<file path="src/rtl/apb_master_bridge_pkg.sv">
// Shared definitions for the APB requester bridge.
//   apb_state_e : bridge FSM state encoding (IDLE=0, SETUP=1, ACCESS=2, RESP=3)
//   UartIdx/GpioIdx : slave-index values decoded from the address select field
package apb_master_bridge_pkg;

    typedef enum logic [1:0] {
        StIdle   = 2'd0,
        StSetup  = 2'd1,
        StAccess = 2'd2,
        StResp   = 2'd3
    } apb_state_e;

    localparam int unsigned UartIdx = 0;
    localparam int unsigned GpioIdx = 1;

endpackage

</file>
<file path="src/rtl/apb_master_bridge_addr_decoder.sv">
// Combinational slave decoder for the APB bridge.
//   sel_field_i  : slave-index field taken from the command address
//   sel_o        : one-hot PSEL pattern for the addressed slave (0 if unmapped)
//   unmapped_o   : index does not name an existing slave
module apb_master_bridge_addr_decoder #(
    parameter int unsigned NUM_SLAVES = 2,
    parameter int unsigned SEL_BITS   = 4
) (
    input  logic [SEL_BITS-1:0]   sel_field_i,
    output logic [NUM_SLAVES-1:0] sel_o,
    output logic                  unmapped_o
);

    always_comb begin
        sel_o = '0;
        for (int i = 0; i < NUM_SLAVES; i++) begin
            sel_o[i] = (sel_field_i == SEL_BITS'(i));
        end
        unmapped_o = ~|sel_o;
    end

endmodule

</file>
<file path="src/rtl/apb_master_bridge.sv">
// APB requester: turns single valid/ready commands into APB SETUP/ACCESS transfers
// and returns read data plus an error flag on a valid/ready response port.
//   PCLK/PRESET          : clock, synchronous active-high reset
//   cmd_*                : command port (write, addr, wdata)
//   rsp_*                : response port (rdata, error)
//   PSELx..PWDATA        : APB requester outputs
//   PRDATA/PREADY/PSLVERR: per-slave APB completer inputs
module apb_master_bridge
    import apb_master_bridge_pkg::*;
#(
    parameter int unsigned ADDR_WIDTH     = 32,
    parameter int unsigned DATA_WIDTH     = 32,
    parameter int unsigned NUM_SLAVES     = 2,
    parameter int unsigned SEL_LSB        = 12,
    parameter int unsigned SEL_BITS       = 4,
    parameter int unsigned TIMEOUT_CYCLES = 16
) (
    input  logic                             PCLK,
    input  logic                             PRESET,
    input  logic                             cmd_valid,
    output logic                             cmd_ready,
    input  logic                             cmd_write,
    input  logic [ADDR_WIDTH-1:0]            cmd_addr,
    input  logic [DATA_WIDTH-1:0]            cmd_wdata,
    output logic                             rsp_valid,
    input  logic                             rsp_ready,
    output logic [DATA_WIDTH-1:0]            rsp_rdata,
    output logic                             rsp_error,
    output logic [NUM_SLAVES-1:0]            PSELx,
    output logic                             PENABLE,
    output logic                             PWRITE,
    output logic [ADDR_WIDTH-1:0]            PADDR,
    output logic [DATA_WIDTH-1:0]            PWDATA,
    input  logic [NUM_SLAVES*DATA_WIDTH-1:0] PRDATA,
    input  logic [NUM_SLAVES-1:0]            PREADY,
    input  logic [NUM_SLAVES-1:0]            PSLVERR
);

    localparam int unsigned CNT_W = $clog2(TIMEOUT_CYCLES);

    apb_state_e              state_q, state_d;
    logic                    write_q, write_d;
    logic [ADDR_WIDTH-1:0]   addr_q, addr_d;
    logic [DATA_WIDTH-1:0]   wdata_q, wdata_d;
    logic [NUM_SLAVES-1:0]   sel_q, sel_d;
    logic [CNT_W-1:0]        cnt_q, cnt_d;
    logic [DATA_WIDTH-1:0]   rdata_q, rdata_d;
    logic                    error_q, error_d;

    logic [NUM_SLAVES-1:0]   dec_sel;
    logic                    dec_unmapped;
    logic [DATA_WIDTH-1:0]   prdata_sel;
    logic                    pready_sel;
    logic                    pslverr_sel;

    apb_master_bridge_addr_decoder #(
        .NUM_SLAVES (NUM_SLAVES),
        .SEL_BITS   (SEL_BITS)
    ) u_addr_decoder (
        .sel_field_i (cmd_addr[SEL_LSB +: SEL_BITS]),
        .sel_o       (dec_sel),
        .unmapped_o  (dec_unmapped)
    );

    // Only the selected slave's completer signals are looked at.
    always_comb begin
        prdata_sel = '0;
        for (int i = 0; i < NUM_SLAVES; i++) begin
            if (sel_q[i]) begin
                prdata_sel = prdata_sel | PRDATA[i*DATA_WIDTH +: DATA_WIDTH];
            end
        end
        pready_sel  = |(PREADY & sel_q);
        pslverr_sel = |(PSLVERR & sel_q);
    end

    always_comb begin
        state_d = state_q;
        write_d = write_q;
        addr_d  = addr_q;
        wdata_d = wdata_q;
        sel_d   = sel_q;
        cnt_d   = cnt_q;
        rdata_d = rdata_q;
        error_d = error_q;

        unique case (state_q)
            StIdle: begin
                if (cmd_valid) begin
                    cnt_d = '0;
                    if (dec_unmapped) begin
                        // No bus cycle: respond with an error straight away.
                        sel_d   = '0;
                        rdata_d = '0;
                        error_d = 1'b1;
                        state_d = StResp;
                    end else begin
                        write_d = cmd_write;
                        addr_d  = cmd_addr;
                        wdata_d = cmd_wdata;
                        sel_d   = dec_sel;
                        state_d = StSetup;
                    end
                end
            end
            StSetup: begin
                cnt_d   = '0;
                state_d = StAccess;
            end
            StAccess: begin
                // PREADY takes priority over a simultaneous timeout.
                if (pready_sel) begin
                    rdata_d = (write_q || pslverr_sel) ? '0 : prdata_sel;
                    error_d = pslverr_sel;
                    state_d = StResp;
                end else if (cnt_q == CNT_W'(TIMEOUT_CYCLES - 1)) begin
                    rdata_d = '0;
                    error_d = 1'b1;
                    state_d = StResp;
                end else begin
                    cnt_d = cnt_q + 1'b1;
                end
            end
            StResp: begin
                if (rsp_ready) begin
                    state_d = StIdle;
                end
            end
            default: state_d = StIdle;
        endcase
    end

    always_ff @(posedge PCLK) begin
        if (PRESET) begin
            state_q <= StIdle;
            write_q <= 1'b0;
            addr_q  <= '0;
            wdata_q <= '0;
            sel_q   <= '0;
            cnt_q   <= '0;
            rdata_q <= '0;
            error_q <= 1'b0;
        end else begin
            state_q <= state_d;
            write_q <= write_d;
            addr_q  <= addr_d;
            wdata_q <= wdata_d;
            sel_q   <= sel_d;
            cnt_q   <= cnt_d;
            rdata_q <= rdata_d;
            error_q <= error_d;
        end
    end

    always_comb begin
        cmd_ready = (state_q == StIdle);
        rsp_valid = (state_q == StResp);
        rsp_rdata = rsp_valid ? rdata_q : '0;
        rsp_error = rsp_valid & error_q;
        PSELx     = (state_q == StSetup || state_q == StAccess) ? sel_q : '0;
        PENABLE   = (state_q == StAccess);
        PWRITE    = write_q;
        PADDR     = addr_q;
        PWDATA    = wdata_q;
    end

endmodule

</file>
<file path="config.mk">
export PLATFORM = ihp-sg13g2
export DESIGN_NAME = apb_master_bridge
export DESIGN_NICKNAME = d
export VERILOG_FILES = /design/src/rtl/apb_master_bridge_pkg.sv /design/src/rtl/apb_master_bridge_addr_decoder.sv /design/src/rtl/apb_master_bridge.sv
export SDC_FILE = /design/constraint.sdc
export NUM_CORES = 1
export LEC_CHECK = 0
export BUFFER_PORTS_ARGS = -buffer_cell sg13g2_buf_1
export CORE_MARGIN = 20
export CORE_UTILIZATION = 49
export CTS_BUF_LIST = sg13g2_buf_8 sg13g2_buf_16
export DETAILED_ROUTE_END_ITERATION = 16
export PLACE_DENSITY = 0.82
export SLEW_MARGIN = 20
export SYNTH_ARGS = -nofsm -noshare
export SYNTH_HDL_FRONTEND = slang
export SYNTH_SLANG_ARGS = --single-unit
</file>
<file path="constraint.sdc">
create_clock -name PCLK -period 1.4 [get_ports PCLK]
set_clock_uncertainty 0.1 [all_clocks]
set_input_delay 0.28 -clock PCLK [delete_from_list [all_inputs] [get_ports PCLK]]
set_output_delay 0.28 -clock PCLK [all_outputs]
set_load 0.01 [all_outputs]
</file>
# Word-level counts from Yosys, hierarchy flattened
# Index checks and enable logic that the tools add are counted.
word_totals:
  regBits: 106
  input_bits: 137
  elab_cells: 64
  mem_bits_ro: 0
  ramBits: 0
  n_memories: 0
  out_inout_bits: 103
  latchBits: 0
op_classes:
  div: 0
  n_shift: 0
  mul: 0
  bitwise_logic: 4
  eq_ne: 11
  n_reduce_logical: 14
  n_mux: 26
  order_cmp: 0
  add_sub_neg: 1
op_table:
  columns: ["operator", "n"]
  rows:
  - ["32-bit two-way mux", 8]
  - ["32-bit one-hot mux with 2 select lines", 1]
  - ["32-bit bitwise OR", 1]
  - ["2-bit two-way mux", 7]
  - ["4-bit two-way mux", 3]
  - ["4-bit one-hot mux with 3 select lines", 1]
  - ["2-bit inequality test, second input constant", 4]
  - ["2-bit one-hot mux with 4 select lines", 1]
  - ["4-bit AND reduction", 2]
  - ["3-bit AND reduction", 2]
  - ["2-bit OR reduction", 3]
  - ["4-bit by 1-bit adder with 4-bit output, second input constant", 1]
  - ["2-bit bitwise AND", 2]
  - ["2-bit == test, second input constant", 2]
  - ["4-bit by 1-bit == test with 1-bit output, second input constant", 1]
  - ["4-bit == test, second input constant", 1]
  - ["4-bit zero test", 1]
  - ["1-bit two-way mux", 4]
  - ["3-bit by 1-bit inequality test with 1-bit output, second input constant", 1]
  - ["3-bit nonzero test", 1]
  - ["2-bit by 1-bit == test with 1-bit output, second input constant", 1]
  - ["2-bit zero test", 1]
  - ["1-bit logical OR", 2]
  - ["2-bit by 1-bit inequality test with 1-bit output, second input constant", 1]
  - ["4 further kinds", 4]

# Depth between registers and ports, before layout
# Gate-level depths: netlist of run 1.
logic_depth:
  word_depth: 6
  mapped_depth: 8
  depth_no_buf: 5

# Modules after synthesis
# A second synthesis of run 1 with hierarchy kept.
unflattened:
  cells_unflattened: 581
  area_unflattened_um2: 9780.2
modules_own_cells:
  columns: ["module", "area_per_inst_um2", "n_inst", "cells_per_inst", "seq_area_each_um2"]
  rows:
  - ["apb_master_bridge", 9740.3, 1, 577, 5192.8]
  - ["apb_master_bridge_addr_decoder", 39.9, 1, 4, 0.0]

# Worst setup path after synthesis of run 1
# OpenSTA, ideal clock, no wires.
synth_path:
  path_type: "reg2out"
  startpoint: "register state_q[1]"
  endpoint: "output rsp_rdata[22]"
  path_slack_ns: 0.265
  path_stages_with_launch: 6
  required_ns: 1.020
  path_buffers: 3
  arrival_time_ns: 0.755
  path_cell_list: "dfrbpq_1 > buf_4 > and2_1 > buf_2 > buf_1 > and2_1"
synth_via:
  elab_chain_len: 2
synth_rtl:
  columns: ["element", "line_no", "source"]
  rows:
  - ["start, declared", "apb_master_bridge.sv:41", "apb_state_e state_q, state_d;"]
  - ["start signal, assigned", "apb_master_bridge.sv:135", "state_q <= StIdle;"]
  - ["start signal, assigned", "apb_master_bridge.sv:144", "state_q <= state_d;"]
  - ["2-bit == test", "apb_master_bridge.sv:157", "rsp_valid = (state_q == StResp);"]
  - ["via rsp_valid", "apb_master_bridge.sv:25", "output logic rsp_valid,"]
  - ["32-bit two-way mux", "apb_master_bridge.sv:158", "rsp_rdata = rsp_valid ? rdata_q : '0;"]
  - ["end, declared", "apb_master_bridge.sv:27", "output logic [DATA_WIDTH-1:0] rsp_rdata,"]
# The timed path passes the listed nets, and every way through them passes these cells.

# Worst setup path in the final report of run 1
layout_path:
  startpoint: "register state_q[1]"
  endpoint: "output rsp_rdata[20]"
layout_via:
  elab_chain_len: 2
layout_rtl:
  columns: ["element", "line_no"]
  rows:
  - ["2-bit == test", "apb_master_bridge.sv:157"]
  - ["32-bit two-way mux", "apb_master_bridge.sv:158"]
# Every way passes these cells.

==> summary.txt, run 1 <==
Outcome
  • Status: finished, violations left
  • Failing checks: fanout limit

Detailed routing
  • Antenna Violating Nets Remaining: 0
  • Wl on Metal2: 11.4 mm
  • Metal4 routed WL: 535 µm
  • Routed length per instance: 23.8 µm
  • Iter 0 DRT Violations: 257
  • DRC violations left: 0
  • Routed WL: 22.4 mm
  • Via Count: 4841
  • DR WL Metal3: 10.4 mm
  • Routed vias/inst: 5.16
  • DR pass1 iterations: 5

Timing
  • Slew headroom: 91.7%
  • Final min period: 1.40 ns
  • Max-fanout violation count: 1
  • Final Max Slew Viols: 0
  • Hold Fails Final Rpt: 0
  • Crit share post-route: 99.7%
  • F_max: 717 MHz
  • Worst slew pin tran: 0.209 ns
  • Final setup fails: 0
  • RSZ-0062 raised after global routing: yes

Floorplan
  • Tap Cells: 0
  • Io pins: 240
  • Die Y: 177 µm
  • Die width: 177 µm
  • Core area: 18100 µm²
  • Die Area: 31400 µm²
  • Cell Rows: 35
  • Initial Util: 51.1%

Global route
  • Vias in the first global route: 4935
  • GR Overflow Total: 0
  • Initial antenna violation count: 0
  • Largest net degree at the start of global routing: 17
  • First-pass GRT wire length: 33.2 mm
  • All-Layer GR Usage: 9.42%

Clock network
  • Htree depth: 4
  • Clock slew seen by the registers of the worst setup and hold paths: 0.03 ns
  • Longest Clk Path Bufs: 2
  • CTS tree: done
  • Clk sinks: 106
  • Root buffer cell: buf_8
  • Worst skew pair latency: 0.29 ns
  • Cts bufs inserted: 17
  • CTS hold repair buffers: 0

Critical path
  • Critical path origin: state_q[1]$_SDFFE_PP0P_
  • CP Capture Point: rsp_rdata[20]
  • Reg2reg start: sel_q[0]$_SDFFE_PP0P_
  • Critical R2R Capture: rdata_q[30]$_SDFFE_PP0P_
  • Setup crit start kind: register
  • Required @ worst endpoint: 1.02 ns
  • Depth of the worst register-to-register path: 6
  • WP data arrival: 1.02 ns
  • Crit path kind: reg -> out
  • Reg2reg setup slack: 0.09 ns
  • Crit path max fanout: 7
  • Crit end category: primary output

Finish
  • Non-Filler Instances: 938
  • Fillers: 878
  • Ant diodes: 0
  • Final nets: 1071
  • Area growth from synthesis to layout: 37.0%
  • Share of cells above drive strength 1: 6.61%

Synthesis
  • Ys Warns: 1
  • Top_reg_cell synth: dfrbpq_1
  • Yosys cell types: 27
  • Post-synthesis cell count: 536
  • Flops & latches, synth: 106
  • Synth Cell Area: 9240 µm²
  • Register area share after synthesis: 56.2%
  • Syn avg cell area: 17.2 µm²

Placed design
  • Port bufs: 239
  • Post-DP HPWL: 18.5 mm
  • Placed Cells: 900
  • Routability cong.: 0.589

Power
  • PwrDens: 563 nW/µm²
  • Static Leak: 412 nW
  • Maximum vdd ir drop: 17600 µV
  • Total Power: 7.12 mW

Hold path
  • Hold Crit Class: in -> reg

Flow run
  • Max Cap Viol: 0
[final cells by class]
class	count	area [µm²]	share of cell area [%]
clock buffers	17	749	5.92
clock inverters	6	32.7	0.258
inverters	6	32.7	0.258
multi-input cells	370	3310	26.1
flip-flops and latches	106	5200	41.1
tie cells	106	769	6.08
repair buffers	327	2570	20.3
[critical path: stages, from the launching register on]
cell,delay (ns)
dfrbpq_2,0.20
and2_2,0.17
buf_8,0.11
buf_8,0.07
and2_1,0.09
buf_2,0.10
[worst min path at each step]
stage / cells past startpoint / start / slack [ns] / end
after CTS: 3 / cmd_wdata[17] / 0.03 / PWDATA[17]$_SDFFE_PP0P_
after detailed placement: 1 / PADDR[13]$_SDFFE_PP0P_ / 0.18 / PADDR[13]$_SDFFE_PP0P_
after global routing: 3 / cmd_wdata[30] / 0.03 / PWDATA[30]$_SDFFE_PP0P_
after floorplan: 2 / rdata_q[0]$_SDFFE_PP0P_ / 0.17 / rdata_q[0]$_SDFFE_PP0P_
final: 3 / cmd_wdata[17] / 0.05 / PWDATA[17]$_SDFFE_PP0P_
after global placement: 2 / rdata_q[28]$_SDFFE_PP0P_ / 0.18 / rdata_q[28]$_SDFFE_PP0P_
[cell usage in the layout, fill, tap and decap left out]
cell	n
buf_1	290
or4_1	2
and2_1	39
and2_2	1
dfrbpq_1	104
or2_1	2
buf_8	9
nand2_1	129
a22oi_1	36
nand3_1	4
buf_4	2
o21ai_1	36
nor4_1	1
or3_1	1
and3_1	2
a21oi_1	66
buf_16	16
a21o_2	1
dfrbpq_2	2
tiehi	106
nor2_1	5
nor2b_2	1
inv_1	12
nor3_1	2
buf_2	27
nor2_2	2
nand2b_2	1
nor2b_1	1
nand3b_1	1
nand4_1	33
a221oi_1	4
[metrics by stage]
stage | setup TNS, ns | cell area [µm²] | util, % | hold slack, ns | worst slack [ns]
3_3_place_gp | 0 | 11700 | 64.5 | 0.178 | 0.0442
5_1_grt | -1.02 | 12700 | 69.9 | 0.0259 | -0.0496
3_5_place_dp | 0 | 11700 | 64.5 | 0.176 | 0.0100
6_report | 0 | 12700 | 69.9 | 0.0498 | 0.00448
4_1_cts | -0.214 | 12600 | 69.5 | 0.0330 | -0.0399
2_1_floorplan | 0 | 10000 | - | 0.168 | 0.265
[sequential cells by signal, indices dropped and copies added (netlist names)]
register and count:
PADDR 32, PWDATA 32, rdata_q 32, cnt_q 4, sel_q 2, state_q 2
PWRITE 1, error_q 1
[Yosys cell counts (4+ instances only)]
cell | n | area share (%)
nand2_1 | 129 | 10
dfrbpq_1 | 106 | 56
a21oi_1 | 66 | 6.5
and2_1 | 40 | 3.9
a22oi_1 | 36 | 4.2
o21ai_1 | 36 | 3.5
nand4_1 | 33 | 3.9
buf_1 | 20 | 1.6
buf_8 | 17 | 4.3
buf_2 | 13 | 1.3
inv_1 | 6 | 0.35
nor2_1 | 5 | 0.39
a221oi_1 | 4 | 0.63
nand3_1 | 4 | 0.39
[cells by family (layout without fill, tap and decap cells)]
logic type,after synthesis,in the layout,synth area share (%)
AND/OR/NAND/NOR,227,227,20.7
flip-flops,106,106,56.2
buffers and inverters,59,356,8.01
other,1,106,0.0786
AO/OA/AOI/OAI,143,143,15.0
[report_power, final]
group | internal (mW) | total [mW] | switching, mW
logic | 0.158 | 0.379 | 0.221
registers | 4.16 | 4.17 | 0.0184
clock network | 1.72 | 2.57 | 0.848
total | 6.04 | 7.12 | 1.09
[what timing repair did]
action,in CTS,in global routing
gates resized for setup,25,5
setup buffers,7,8
pin swaps,1,4
setup endpoints to repair,36,61
[layer usage]
metal   vias up  track usage, %  share of wire, %
Metal5        -               0             0.045
Metal4        2          0.0871               2.4
Metal3       92            15.6                46
Metal2     2113            22.8                51
Metal1     2634               -                 -
No activity file was read; power rests on OpenSTA's default activity.
==> inputs of run 2 (changes only) <==
--- a/config.mk
+++ b/config.mk
@@ -5,11 +5,11 @@
 export SDC_FILE = /design/constraint.sdc
 export NUM_CORES = 1
 export LEC_CHECK = 0
-export BUFFER_PORTS_ARGS = -buffer_cell sg13g2_buf_1
 export CORE_MARGIN = 20
-export CORE_UTILIZATION = 49
+export CORE_UTILIZATION = 62
 export CTS_BUF_LIST = sg13g2_buf_8 sg13g2_buf_16
 export DETAILED_ROUTE_END_ITERATION = 16
+export DONT_BUFFER_PORTS = 1
 export PLACE_DENSITY = 0.82
 export SLEW_MARGIN = 20
 export SYNTH_ARGS = -nofsm -noshare
==> run 2 against run 1 <==
The flow finishes with violations (hold timing, fanout limit). First-iteration DRC count increased by 22%. Design area decreased by 8.9%. Sequential power about the same. Combinational power decreased by 14%. Wire length increased by 3.2%. Power decreased by 0.45%. Critical path depth increased by 1. Via count decreased by 6.7%. Global-route usage increased by 1.2 points. Final cell count decreased by 22%. Count of clock-buffer cells in the layout unchanged. Critical path type is now reg -> reg. Critical endpoint is now PWDATA[11]$_SDFFE_PP0P_. Largest cell class unchanged.
==> summary.txt, run 2 (same netlist as run 1, synthesis figures left out) <==
Detailed routing
  • DR pass1 iterations: 5
  • Metal4 routed WL: 1.05 mm
  • DR WL Metal3: 9.14 mm
  • Wl on Metal2: 12.9 mm
  • DRC violations left: 0
  • Routed length per instance: 31.7 µm
  • Antenna Violating Nets Remaining: 0
  • Via Count: 4516
  • Routed WL: 23.1 mm
  • Iter 0 DRT Violations: 314
  • Routed vias/inst: 6.19

Finish
  • Area growth from synthesis to layout: 24.8%
  • Commonest non-fill, non-tap cell in the layout: nand2_1
  • Share of cells above drive strength 1: 9.74%
  • Area taken by multi-input logic gates: 3340 µm²
  • Fillers: 542
  • Register Area: 5200 µm²
  • Non-Filler Instances: 729
  • Most used cells in the layout excluding fill and tap cells: nand2_1 (129), tiehi (106), dfrbpq_1 (104)
  • Ant diodes: 0
  • Final nets: 862
  • Fin area: 11500 µm²
  • Final core occ: 80.7%

Placed design
  • Port bufs: 0
  • Placed Cells: 653
  • Setup WS pre-CTS: 0.0425 ns
  • Post-DP HPWL: 17.2 mm
  • Area after DPL: 9880 µm²
  • Routability cong.: 0.608

Clock network
  • Root buffer cell: buf_8
  • Htree depth: 4
  • Worst skew pair latency: 0.29 ns
  • Cts bufs inserted: 17
  • Clock slew seen by the registers of the worst setup and hold paths: 0.03 ns
  • Longest Clk Path Bufs: 2
  • CTS tree: done
  • Clk sinks: 106

Floorplan
  • Initial Util: 64.7%
  • Io pins: 240
  • Cell Rows: 31
  • Core area: 14300 µm²
  • Die Y: 162 µm
  • Die width: 162 µm
  • Tap Cells: 0
  • Die Area: 26300 µm²

Critical path
  • Crit end category: register
  • Crit path max fanout: 8
  • Setup crit start kind: register
  • WP data arrival: 1.44 ns
  • Crit path kind: reg -> reg
  • Required @ worst endpoint: 1.45 ns

Timing
  • F_max: 722 MHz
  • Final Max Slew Viols: 0
  • Slew headroom: 75.9%
  • Setup TNS: 0 ns
  • RSZ-0062 raised after global routing: yes
  • Final setup fails: 0
  • Max-fanout violation count: 3
  • Worst Slack Setup Final: 0.0149 ns
  • Worst slew pin tran: 0.605 ns
  • Hold Fails Final Rpt: 2
  • Final min period: 1.39 ns
  • Crit share post-route: 98.9%
  • Hold Slack: -0.00185 ns

Outcome
  • Failing checks: hold timing, fanout limit
  • Status: finished, violations left

Power
  • Static Leak: 256 nW
  • Total Power: 7.09 mW
  • PwrDens: 615 nW/µm²
  • Maximum vdd ir drop: 14500 µV

Flow run
  • Max Cap Viol: 0

Hold path
  • Hold Crit Class: in -> reg

Global route
  • All-Layer GR Usage: 10.6%
  • First-pass GRT wire length: 31.1 mm
  • Largest net degree at the start of global routing: 74
  • GR Overflow Total: 0
  • Initial antenna violation count: 0
  • Vias in the first global route: 4171
run 2: what timing repair did:
action                     4_1_cts  5_1_grt
setup buffers                    2        5
resized for setup                9       25
pin swaps                        1        3
hold endpoints to repair        70       44
setup endpoints to repair       33       48
hold buffers                     6       40
run 2: final timing paths:
kind / startpoint / to / slack (ns) / cells past startpoint
worst max-delay path: state_q[1]$_SDFFE_PP0P_ / PWDATA[11]$_SDFFE_PP0P_ / 0.01 / 6
worst min-delay path: cmd_addr[20] / PADDR[20]$_SDFFE_PP0P_ / -0.002 / 2
worst max register to register: state_q[1]$_SDFFE_PP0P_ / PWDATA[11]$_SDFFE_PP0P_ / 0.01 / 6
worst min register to register: rdata_q[10]$_SDFFE_PP0P_ / rdata_q[10]$_SDFFE_PP0P_ / 0.19 / 2
run 2: power breakdown:
| group | switching (mW) | internal, mW | total (mW) |
|---|---|---|---|
| Sequential | 0.0326 | 4.16 | 4.19 |
| Combinational | 0.186 | 0.141 | 0.327 |
| Clock | 0.854 | 1.72 | 2.58 |
| Total | 1.07 | 6.02 | 7.09 |
run 2: area by class of cell:
| type | count | share of cell area [%] |
|---|---|---|
| sequential | 106 | 45.1 |
| multi-input combinational | 370 | 28.9 |
| clock inverter | 6 | 0.283 |
| inverter | 6 | 0.299 |
| clock buffer | 17 | 6.50 |
| tie | 106 | 6.67 |
| timing repair buffer | 118 | 12.2 |
run 2: worst max-delay path, stage by stage, from the launching register on:
cell and delay (ns):
dfrbpq_2 0.21, nor2_2 0.17, and3_2 0.23, buf_2 0.14, buf_1 0.19, nand2_1 0.12
a21oi_1 0.09
run 2: layer usage:
| layer | share of wire, % | GRT usage, % |
|---|---|---|
| Metal4 | 4.5 | 0.140 |
| Metal3 | 40 | 15.0 |
| Metal2 | 56 | 29.1 |
| Metal5 | 0.048 | 0 |
